--- src/rtl/clock_top.sv ---
// HH:MM wall clock with Set/Up buttons and a 4-digit multiplexed 7-segment
// display; a 1 Hz dot blinks while the clock is running.
module clock_top #(
    parameter int PRESCALE = 32768,
    parameter int DEBOUNCE = 512,
    parameter int SCAN     = 256
) (
    input  logic       i_Clock,
    input  logic       i_Reset_n,
    input  logic       i_Button_Set,
    input  logic       i_Button_Up,
    output logic [7:0] o_Segments,
    output logic [3:0] o_Digits
);
    localparam int PW = $clog2(PRESCALE);
    localparam int DW = $clog2(DEBOUNCE);
    localparam int SW = $clog2(SCAN);

    localparam logic [1:0] NORMAL    = 2'd0;
    localparam logic [1:0] RESET_SEC = 2'd1;
    localparam logic [1:0] SET_MIN   = 2'd2;
    localparam logic [1:0] SET_HOUR  = 2'd3;

    // Index 0 = Set button, index 1 = Up button
    logic [1:0]    r_Sync1;
    logic [1:0]    r_Sync2;
    logic [1:0]    r_Deb;
    logic [DW-1:0] r_DebCnt [2];
    logic [1:0]    w_Flip;
    logic [1:0]    w_Press;
    logic          w_Set;
    logic          w_Up;

    logic [1:0]    r_Mode;
    logic [PW-1:0] r_Pre;
    logic          w_Tick;
    logic [5:0]    r_Sec;
    logic [2:0]    r_Min_T;
    logic [3:0]    r_Min_U;
    logic [1:0]    r_Hour_T;
    logic [3:0]    r_Hour_U;
    logic          w_Min_Max;
    logic          w_Hour_Max;
    logic          w_Min_Inc;
    logic          w_Hour_Inc;

    logic [SW-1:0] r_Scan;
    logic [1:0]    r_Pos;
    logic [3:0]    w_Digit;
    logic [3:0]    w_Mask;
    logic [3:0]    w_Onehot;
    logic [6:0]    w_Seg7;
    logic          w_Dot;

    assign w_Flip[0]  = (r_Sync2[0] != r_Deb[0]) && (r_DebCnt[0] == DW'(DEBOUNCE - 1));
    assign w_Flip[1]  = (r_Sync2[1] != r_Deb[1]) && (r_DebCnt[1] == DW'(DEBOUNCE - 1));
    assign w_Press    = w_Flip & r_Sync2;
    assign w_Set      = w_Press[0];
    assign w_Up       = w_Press[1] & ~w_Press[0];

    always_ff @(posedge i_Clock or negedge i_Reset_n) begin
        if (!i_Reset_n) begin
            r_Sync1 <= '0;
            r_Sync2 <= '0;
            r_Deb   <= '0;
            for (int unsigned k = 0; k < 2; k++) r_DebCnt[k] <= '0;
        end else begin
            r_Sync1 <= {i_Button_Up, i_Button_Set};
            r_Sync2 <= r_Sync1;
            for (int unsigned k = 0; k < 2; k++) begin
                if (r_Sync2[k] == r_Deb[k]) begin
                    r_DebCnt[k] <= '0;
                end else if (w_Flip[k]) begin
                    r_Deb[k]    <= r_Sync2[k];
                    r_DebCnt[k] <= '0;
                end else begin
                    r_DebCnt[k] <= r_DebCnt[k] + 1'b1;
                end
            end
        end
    end

    always_ff @(posedge i_Clock or negedge i_Reset_n) begin
        if (!i_Reset_n) begin
            r_Mode <= NORMAL;
        end else if (w_Set) begin
            case (r_Mode)
                NORMAL:    r_Mode <= RESET_SEC;
                RESET_SEC: r_Mode <= SET_MIN;
                SET_MIN:   r_Mode <= SET_HOUR;
                default:   r_Mode <= NORMAL;
            endcase
        end
    end

    assign w_Tick     = (r_Mode == NORMAL) && (r_Pre == PW'(PRESCALE - 1));
    assign w_Min_Max  = (r_Min_T == 3'd5) && (r_Min_U == 4'd9);
    assign w_Hour_Max = (r_Hour_T == 2'd2) && (r_Hour_U == 4'd3);
    // Ticks only occur in NORMAL and Up only acts in the set modes, so the
    // carry and manual increment paths never coincide.
    assign w_Min_Inc  = (w_Tick && r_Sec == 6'd59) || (w_Up && r_Mode == SET_MIN);
    assign w_Hour_Inc = (w_Tick && r_Sec == 6'd59 && w_Min_Max) ||
                        (w_Up && r_Mode == SET_HOUR);

    always_ff @(posedge i_Clock or negedge i_Reset_n) begin
        if (!i_Reset_n) begin
            r_Pre <= '0;
            r_Sec <= '0;
        end else if (r_Mode == RESET_SEC) begin
            r_Pre <= '0;
            r_Sec <= '0;
        end else if (r_Mode == NORMAL) begin
            r_Pre <= w_Tick ? '0 : r_Pre + 1'b1;
            if (w_Tick) r_Sec <= (r_Sec == 6'd59) ? '0 : r_Sec + 1'b1;
        end
    end

    always_ff @(posedge i_Clock or negedge i_Reset_n) begin
        if (!i_Reset_n) begin
            r_Min_T  <= '0;
            r_Min_U  <= '0;
            r_Hour_T <= '0;
            r_Hour_U <= '0;
        end else begin
            if (w_Min_Inc) begin
                if (r_Min_U == 4'd9) begin
                    r_Min_U <= '0;
                    r_Min_T <= (r_Min_T == 3'd5) ? '0 : r_Min_T + 1'b1;
                end else begin
                    r_Min_U <= r_Min_U + 1'b1;
                end
            end
            if (w_Hour_Inc) begin
                if (w_Hour_Max) begin
                    r_Hour_T <= '0;
                    r_Hour_U <= '0;
                end else if (r_Hour_U == 4'd9) begin
                    r_Hour_U <= '0;
                    r_Hour_T <= r_Hour_T + 1'b1;
                end else begin
                    r_Hour_U <= r_Hour_U + 1'b1;
                end
            end
        end
    end

    always_ff @(posedge i_Clock or negedge i_Reset_n) begin
        if (!i_Reset_n) begin
            r_Scan <= '0;
            r_Pos  <= '0;
        end else if (r_Scan == SW'(SCAN - 1)) begin
            r_Scan <= '0;
            r_Pos  <= r_Pos + 1'b1;
        end else begin
            r_Scan <= r_Scan + 1'b1;
        end
    end

    always_comb begin
        w_Digit = '0;
        case (r_Pos)
            2'd0:    w_Digit = {2'b00, r_Hour_T};
            2'd1:    w_Digit = r_Hour_U;
            2'd2:    w_Digit = {1'b0, r_Min_T};
            default: w_Digit = r_Min_U;
        endcase
    end

    always_comb begin
        w_Seg7 = '0;
        case (w_Digit)
            4'd0:    w_Seg7 = 7'b0111111;
            4'd1:    w_Seg7 = 7'b0000110;
            4'd2:    w_Seg7 = 7'b1011011;
            4'd3:    w_Seg7 = 7'b1001111;
            4'd4:    w_Seg7 = 7'b1100110;
            4'd5:    w_Seg7 = 7'b1101101;
            4'd6:    w_Seg7 = 7'b1111101;
            4'd7:    w_Seg7 = 7'b0000111;
            4'd8:    w_Seg7 = 7'b1111111;
            4'd9:    w_Seg7 = 7'b1101111;
            default: w_Seg7 = '0;
        endcase
    end

    always_comb begin
        w_Mask = '0;
        case (r_Mode)
            NORMAL:    w_Mask = 4'b1111;
            RESET_SEC: w_Mask = 4'b0000;
            SET_MIN:   w_Mask = 4'b1100;
            default:   w_Mask = 4'b0011;
        endcase
    end

    assign w_Onehot = 4'b0001 << r_Pos;
    assign w_Dot    = (r_Mode == NORMAL) && (r_Pre < PW'(PRESCALE / 2));

    always_ff @(posedge i_Clock or negedge i_Reset_n) begin
        if (!i_Reset_n) begin
            o_Digits   <= 4'b0001;
            o_Segments <= 8'b1011_1111;
        end else begin
            o_Digits   <= w_Onehot & w_Mask;
            o_Segments <= {w_Dot, w_Seg7};
        end
    end
endmodule

--- config.mk ---
export PLATFORM = asap7
export DESIGN_NAME = clock_top
export DESIGN_NICKNAME = d
export VERILOG_FILES = /design/src/rtl/clock_top.sv
export SDC_FILE = /design/constraint.sdc
export NUM_CORES = 1
export LEC_CHECK = 0
export BUFFER_PORTS_ARGS = -buffer_cell BUFx4_ASAP7_75t_R
export CORE_ASPECT_RATIO = 1.5
export CORE_UTILIZATION = 30
export CORNER = BC
export DETAILED_ROUTE_END_ITERATION = 8
export GPL_ROUTABILITY_DRIVEN = 0
export GPL_TIMING_DRIVEN = 0
export PLACE_DENSITY = 0.55
export SLEW_MARGIN = 25
export SYNTH_ARGS = -nofsm -noshare
export SYNTH_HDL_FRONTEND = slang
export SYNTH_SLANG_ARGS = --single-unit
--- constraint.sdc ---
# times in ps, capacitances in fF
create_clock -name i_Clock -period 278 [get_ports i_Clock]
set_clock_uncertainty 10 [all_clocks]
set_input_delay 13.9 -clock i_Clock [delete_from_list [all_inputs] [get_ports i_Clock]]
set_output_delay 13.9 -clock i_Clock [all_outputs]
set_load 2 [all_outputs]
Word level (Yosys, flattened, before mapping). Memory sizes are Yosys's and may differ from the RTL's. A register that Yosys moved wholly into a read port is not among the register bits. Index checks and enable logic that the tools add are counted.

Memories kept: 1. Flip-flop bits (word level): 82. Bits in read-only memories: 112. Bits of input ports: 4. Word-level logic and storage cells: 99.

Memories: (no name shown) (depth 16, bits a word 7, rd ports 1, clocked after memory_dff 1, write ports 0, line 171) `case (w_Digit)`.

Bitwise logic cells: 6. Add/sub/neg operators: 10. Order comparisons: 1. Mux-type cells: 21. Shifts and indexed selects: 1. Reduce and logical (&&, ||, !) cells: 23. Equality and inequality tests: 19.

Operator list (count): $mux 15 (3); $mux 9 (4); $mux 6 (4); $pmux 4 s3 (2); $add 9x1->9 const B (2); $eq 9x9->1 const B (2); $add 15x1->15 const B (1); $eq 15x15->1 const B (1); $lt 15x15->1 const B (1); $mux 4 (3); $logic_and 1x1->1 (10); $reduce_and 2->1 (5); $add 4x1->4 const B (2); $add 8x1->8 const B (1); $eq 2x2->1 const B (4); $eq 4x4->1 const B (2); $eq 8x8->1 const B (1); $mux 8 (1); $add 6x1->6 const B (1); $eq 6x6->1 const B (1); $pmux 2 s3 (1); $reduce_bool 2->1 (3); $add 2x1->2 const B (2); $and 4x4->4 (1); 15 further kinds (23).

Logic depth before layout (Yosys ltp). Gate-level depths: netlist of the first run.

Word-level depth: 8. Depth in mapped cells: 8.

Worst setup path before layout of the first run. Ideal clock, no wire load.

Kind: reg-to-reg. Start point: register r_Pre[3]. End point: register r_Pre[14]. Library setup time: 14.6 ps. Period minus slack after synthesis: 255.5 ps. Path buffers: 0. Path slack: 22.5 ps. Data required time: 253.4 ps. Arrival: 230.9 ps. Cell stages (with the launch flop): 7. Path through: DFFASRHQNx1 -> OR4x1 -> OR4x1 -> OR5x1 -> OR3x1 -> XOR2x2 -> AND2x4.

Longest elaborated chain between the ends: 5. Elaborated cells on any way between the ends: 6. Those cells by class: add/sub (1); eq/ne (1); mux (3); reduce/logical (1).

RTL lines: from (decl) (line 35) `logic [PW-1:0] r_Pre;`; from (signal assigned) (line 113) `r_Pre <= w_Tick ? '0 : r_Pre + 1'b1;`; parallel branches: the longest is 2 deep, another holds $add 15x1->15; $mux 15 (*) (line 113); $mux 15 (*) (line 112) `end else if (r_Mode == NORMAL) begin`; $mux 15 (*) (line 109) `end else if (r_Mode == RESET_SEC) begin`.

Mark *: on every way between the ends. The select of a mux whose other input is x is not followed. A chain may end at the register's enable or synchronous reset.

Worst setup path in the final report of the first run. Ends and elaborated chain as after synthesis.

==> results of run 1 <==
-- placed cells by master, fill, tap and decap left out, types with 14 or more instances in the layout --
cell / instances
OR2x2: 17
BUFx2: 23
TIEHIx1: 82
DFFASRHQNx1: 82
AND2x2: 19
NOR2x1: 14
OR3x1: 24
NAND2x1: 32
AND3x1: 27
XOR2x2: 14
AO21x1: 22
BUFx4: 24
INVx1: 43
-- how the worst min path moves through the flow --
stage                      startpoint          end  slack, ps  depth (start not counted)
after floorplan             i_Reset_n  o_Digits[0]        -22                          0
after global placement    i_Button_Up   r_Sync1[1]         10                          1
after detailed placement  i_Button_Up   r_Sync1[1]         10                          1
after CTS                 i_Button_Up   r_Sync1[1]          3                          5
after global routing      i_Button_Up   r_Sync1[1]          2                          5
final                       i_Reset_n    r_Scan[1]         -6                          3
-- layout make-up --
type	instances	area, um2
Buffer	10	0.802
Clock buffer	15	1.72
Clock inverter	1	0.0729
Fill cell	951	124
Inverter	43	1.88
Multi-Input combinational cell	252	26.2
Sequential cell	82	31.1
Tap cell	126	3.67
Tie cell	82	3.59
Timing Repair Buffer	26	2.33
-- sequential cells by signal (all words and copies together) (netlist names), 3 cells and up --
name and cells:
o_Digits 4, o_Segments 8, r_DebCnt 18, r_Hour_U 4, r_Min_T 3, r_Min_U 4
r_Pre 15, r_Scan 8, r_Sec 6
-- metal layers --
metal | track usage (%) | up-vias | routed length (um)
M7 | 0 | - | 0
M6 | 0 | 0 | 0
M5 | 1.89 | 0 | 23
M4 | 1.14 | 15 | 47
M3 | 10.1 | 111 | 513
M2 | 9.74 | 2148 | 363
M1 | - | 1465 | -
-- power by group through the flow --
stage / Combinational [mW] / Clock (mW) / Sequential [mW]
finish: 0.0336 / 0.296 / 0.282
detailed placement: 0.0301 / 0 / 0.290
global route: 0.0364 / 0.315 / 0.282
CTS: 0.0336 / 0.303 / 0.282
floorplan: 0.0189 / 0 / 0.290
global placement: 0.0299 / 0 / 0.290
-- kinds of logic (layout without fill, tap and decap cells) --
| group | after synthesis | after routing | synth area share, % |
|---|---|---|---|
| and+or+nand+nor | 162 | 162 | 25.1 |
| buffers and inverters | 53 | 95 | 4.47 |
| AOI/OAI and AO/OA | 65 | 65 | 11.8 |
| xor gates and xnor gates | 25 | 25 | 6.71 |
| DFF | 82 | 82 | 51.8 |
| other | 1 | 82 | 0.0729 |
-- worst max-delay path: stages, from the launching register on --
cell	delay, ps
DFFASRHQNx1	54
OR4x1	35
OR4x1	42
OR5x1	49
OR3x1	28
XOR2x2	27
AND2x4	13
-- synthesized netlist by cell type, drive strengths merged, types with 2 or more instances --
cell / instances / area share, %
INV: 43 / 3.1
AO21: 22 / 3.2
BUF: 10 / 1.3
NAND2: 32 / 4.7
OA21: 11 / 1.9
OR3: 24 / 3.5
AOI21: 2 / 0.39
AND4: 10 / 1.7
OR5: 7 / 1.4
OAI21: 11 / 2.1
OAI22: 3 / 0.73
OR4: 6 / 1.0
XNOR2: 11 / 3.0
XOR2: 14 / 3.7
OR2: 17 / 2.5
NOR3: 2 / 0.53
AND5: 3 / 0.87
NOR2: 14 / 2.0
AND2: 20 / 3.0
OA211: 11 / 2.1
DFFASRHQN: 82 / 52
AND3: 27 / 3.9
==> impl_metrics.env, run 1 <==
export IMPL_status="finished, violations left"
export IMPL_violations="hold timing"
export IMPL_reg2reg_from="r_Pre[3]"
export IMPL_portBuffers=15
export IMPL_clockBufferDepth=2
export IMPL_grt_max_degree=73
export IMPL_dp_cells=610
export IMPL_via_per_inst=5.87
export IMPL_seqPwrFrac_pct=46.1
export IMPL_path_max_fanout=6
export IMPL_cap_violations=0
export IMPL_drc=0
export IMPL_leakage_nw=35.4
export IMPL_cts_tree="done"
export IMPL_grtUsageTotal_pct=4.71
export IMPL_wirelength_um=946
export IMPL_synth_seq_area_share_pct=51.8
export IMPL_synth_area_per_cell_um2=0.155
export IMPL_overflow=0
export IMPL_io_pins=16
export IMPL_p_comb_share_pct=5.5
export IMPL_synthDistinctLibCells=32
export IMPL_cts_root_buf="BUFx4"
export IMPL_dr_pass1_iters=3
export IMPL_path_class="reg2reg"
export IMPL_final_max_slew_viol_count=0
export IMPL_r2r_slack_ps=5
export IMPL_yosys_register_bits=82
export IMPL_cts_sinks=82
export IMPL_grt_first_pass_wirelength_um=1600
export IMPL_cp_arrival_ps=297
export IMPL_first_global_vias=3537
export IMPL_insertion_delay_ps=48
export IMPL_fin_crit_sh_pct=98.1
export IMPL_detail_route_wl_per_cell_um=1.49
export IMPL_hpwlAfterDp_um=656
export IMPL_antenna_left=0
export IMPL_tightest_slew_ps=187
export IMPL_post_cts_setup_buffer_count=0
export IMPL_dpl_cell_area_um2=68.7
export IMPL_row_count=63
export IMPL_initial_core_util_pct=30.7
export IMPL_r2r_end="r_Pre[14]"
export IMPL_core_um2=196
export IMPL_peakVddDrop_v=0.00205
export IMPL_crit_path_start_kind="flip-flop"
export IMPL_cts_hold_buf=11
export IMPL_area_delta_synth_final_pct=18.9
export IMPL_period_minus_slack_ps=273
export IMPL_htreeDepth=3
export IMPL_critPathCaptureType="flip-flop"
export IMPL_utilization_pct=36.5
export IMPL_synthCells=388
export IMPL_p_total_uw=612
export IMPL_hold_viol_final=2
export IMPL_instances_no_fill=637
export IMPL_endpoint="r_Pre[14]"
export IMPL_synth_area_um2=60.0
export IMPL_timing_hold_ws_ps=-6.17
export IMPL_synth_async_reset_ratio_pct=100
export IMPL_hold_path_class="in2async"
export IMPL_dieArea_um2=262
export IMPL_die_w_um=13.5
export IMPL_rsz0062_at_grt="false"
export IMPL_drtIter0Drc=109
export IMPL_fin_ws_ps=5.15
export IMPL_intPower_uw=437
export IMPL_cts_inserted_buffers=9
export IMPL_insertedDiodeCount=0
export IMPL_fp_dieH_um=19.3
export IMPL_max_slew_margin_rel_pct=41.6
export IMPL_vias=3739
export IMPL_pre_cts_slack_ps=10.6
export IMPL_cp_required_ps=302
export IMPL_setup_viol=0
export IMPL_p_clk_share_pct=48.4
export IMPL_max_freq_mhz=3670
export IMPL_design_area_um2=71.3
export IMPL_p_sw_uw=175
export IMPL_power_density_nw_per_um2=8580
export IMPL_r2r_cells=6
export IMPL_cts_clk_slew_worst_paths_ps=18
export IMPL_ys_warn_count=2
export IMPL_tns_ps=0
export IMPL_fin_nets=510
export IMPL_drive_gt1_share_pct=26.8
export IMPL_critPathLaunch="r_Pre[3]"
export IMPL_cts_resized_gates=0
export IMPL_synth_flop_cell="DFFASRHQNx1"
export IMPL_switching_share_pct=28.7
No activity file was read; power rests on OpenSTA's default activity.
==> inputs of run 2 (changes only) <==
Settings changed: CORE_UTILIZATION 30 to 55, PLACE_DENSITY 0.55 to 0.82.
==> impl_metrics.env, run 2 (synthesis gave the netlist of run 1 again) <==
export IMPL_tightest_slew_ps=132
export IMPL_fp_dieH_um=14.8
export IMPL_fin_nets=511
export IMPL_hpwlAfterDp_um=659
export IMPL_instances_no_fill=606
export IMPL_leakage_nw=35.2
export IMPL_wirelength_um=930
export IMPL_drc=0
export IMPL_row_count=47
export IMPL_intPower_uw=386
export IMPL_core_um2=108
export IMPL_timing_critical_path_mode_cell="OR4x1"
export IMPL_cap_violations=0
export IMPL_rsz0062_at_grt="false"
export IMPL_p_sw_uw=197
export IMPL_tns_ps=0
export IMPL_cp_arrival_ps=296
export IMPL_grtUsageTotal_pct=7.94
export IMPL_insertedDiodeCount=0
export IMPL_power_density_nw_per_um2=8280
export IMPL_max_freq_mhz=3720
export IMPL_period_minus_slack_ps=269
export IMPL_status="finished clean"
export IMPL_regMostFlops="r_DebCnt"
export IMPL_cts_clk_slew_worst_paths_ps=20
export IMPL_io_pins=16
export IMPL_cp_cell_sequence="OR4x1, OR4x1, OR5x1, OR3x1, XOR2x2, AND2x4"
export IMPL_switching_share_pct=33.8
export IMPL_first_global_vias=3699
export IMPL_critPathCaptureType="flip-flop"
export IMPL_via_per_inst=6.32
export IMPL_path_max_fanout=6
export IMPL_dp_cells=578
export IMPL_final_cell_mix="DFFASRHQNx1 (82), TIEHIx1 (82), INVx1 (43), NAND2x1 (32), AND3x1 (27)"
export IMPL_drive_gt1_share_pct=27.0
export IMPL_r2r_slack_ps=9
export IMPL_die_w_um=10.5
export IMPL_path_class="reg2reg"
export IMPL_antenna_left=0
export IMPL_top_regs="r_DebCnt x18, r_Pre x15"
export IMPL_insertion_delay_ps=48
export IMPL_area_delta_synth_final_pct=17.5
export IMPL_clockBufferDepth=2
export IMPL_crit_path_start_kind="flip-flop"
export IMPL_hold_path_class="in2reg"
export IMPL_portBuffers=15
export IMPL_dr_pass1_iters=3
export IMPL_final_max_slew_viol_count=0
export IMPL_hold_viol_final=0
export IMPL_post_cts_setup_buffer_count=0
export IMPL_fin_ws_ps=8.93
export IMPL_vias=3832
export IMPL_cts_hold_buf=12
export IMPL_initial_core_util_pct=55.8
export IMPL_reg2reg_from="r_Pre[3]"
export IMPL_timing_hold_ws_ps=5.91
export IMPL_cts_root_buf="BUFx4"
export IMPL_grt_max_degree=63
export IMPL_max_slew_margin_rel_pct=58.8
export IMPL_detail_route_wl_per_cell_um=1.53
export IMPL_dieArea_um2=156
export IMPL_r2r_end="r_Pre[14]"
export IMPL_cts_tree="done"
export IMPL_largest_reg_flops=18
export IMPL_slowest_delay_ps=55
export IMPL_overflow=0
export IMPL_cts_resized_gates=0
export IMPL_peakVddDrop_v=0.00282
export IMPL_p_comb_share_pct=5.8
export IMPL_fin_crit_sh_pct=96.8
export IMPL_setup_viol=0
export IMPL_r2r_cells=6
export IMPL_htreeDepth=3
export IMPL_cp_required_ps=305
export IMPL_whs_path_depth=5
export IMPL_seqPwrFrac_pct=48.2
export IMPL_whs_endpoint="r_Sync1[0]"
export IMPL_slowest_stage="DFFASRHQNx1"
export IMPL_p_clk_share_pct=46.0
export IMPL_pre_cts_slack_ps=11.5
export IMPL_cts_sinks=82
export IMPL_grt_first_pass_wirelength_um=1630
export IMPL_cts_inserted_buffers=9
export IMPL_drtIter0Drc=77
export IMPL_min_from="i_Button_Set"
run 2: changes by cell type in the layout (fill, tap and decap cells not counted):
cell,delta
BUFx2,-1
BUFx12,-1
BUFx8,-2
INVx3,-1
CKINVDCx5p33,+1
INVx4,+2
INVx5,+3
run 2: critical path, delay by kind of cell, from the launching register on:
family,cells,cell delay (ps)
and+or+nand+nor,5,165
DFF,1,55
xor gates and xnor gates,1,27
run 2: how the worst max path moves through the flow:
| stage | start | endpoint | slack [ps] | depth (start not counted) |
|---|---|---|---|---|
| floorplan | r_Pre[3] | r_Pre[14] | 23 | 6 |
| global placement | r_Pre[3] | r_Pre[14] | 14 | 6 |
| detailed placement | r_Pre[3] | r_Pre[14] | 12 | 6 |
| CTS | r_Pre[3] | r_Pre[14] | 9 | 6 |
| global route | r_Pre[3] | r_Pre[14] | 3 | 6 |
| finish | r_Pre[3] | r_Pre[14] | 9 | 6 |
run 2: per-layer routing:
| metal | part of all wire, % | track usage (%) | wire (um) |
|---|---|---|---|
| M2 | 33 | 15.7 | 306 |
| M3 | 58 | 18.6 | 538 |
| M4 | 7.0 | 1.90 | 65 |
| M5 | 2.2 | 2.17 | 20 |
| M6 | 0 | 0 | 0 |
| M7 | 0 | 0 | 0 |
run 2: power groups by stage:
stage | logic [mW] | registers (mW) | clock network (mW)
3_3_place_gp | 0.0294 | 0.290 | 0
5_1_grt | 0.0361 | 0.281 | 0.286
2_1_floorplan | 0.0189 | 0.290 | 0
6_report | 0.0338 | 0.281 | 0.268
4_1_cts | 0.0334 | 0.281 | 0.272
3_5_place_dp | 0.0296 | 0.290 | 0
run 2: final cells by class:
cell class,instances,area (um2)
Buffer,10,0.802
Multi-Input combinational cell,252,26.2
Sequential cell,82,31.1
Tap cell,94,2.74
Fill cell,545,37.1
Tie cell,82,3.59
Timing Repair Buffer,27,2.41
Clock buffer,10,0.991
Clock inverter,6,0.802
Inverter,43,1.88
run 2: metrics by stage:
stage | total power [mW] | instance area (um2) | util (%)
detailed placement | 0.320 | 67.8 | 63.0
floorplan | 0.309 | 63.5 | -
global route | 0.603 | 70.5 | 65.5
global placement | 0.320 | 67.8 | 63.0
finish | 0.583 | 70.5 | 65.5
CTS | 0.587 | 70.5 | 65.5
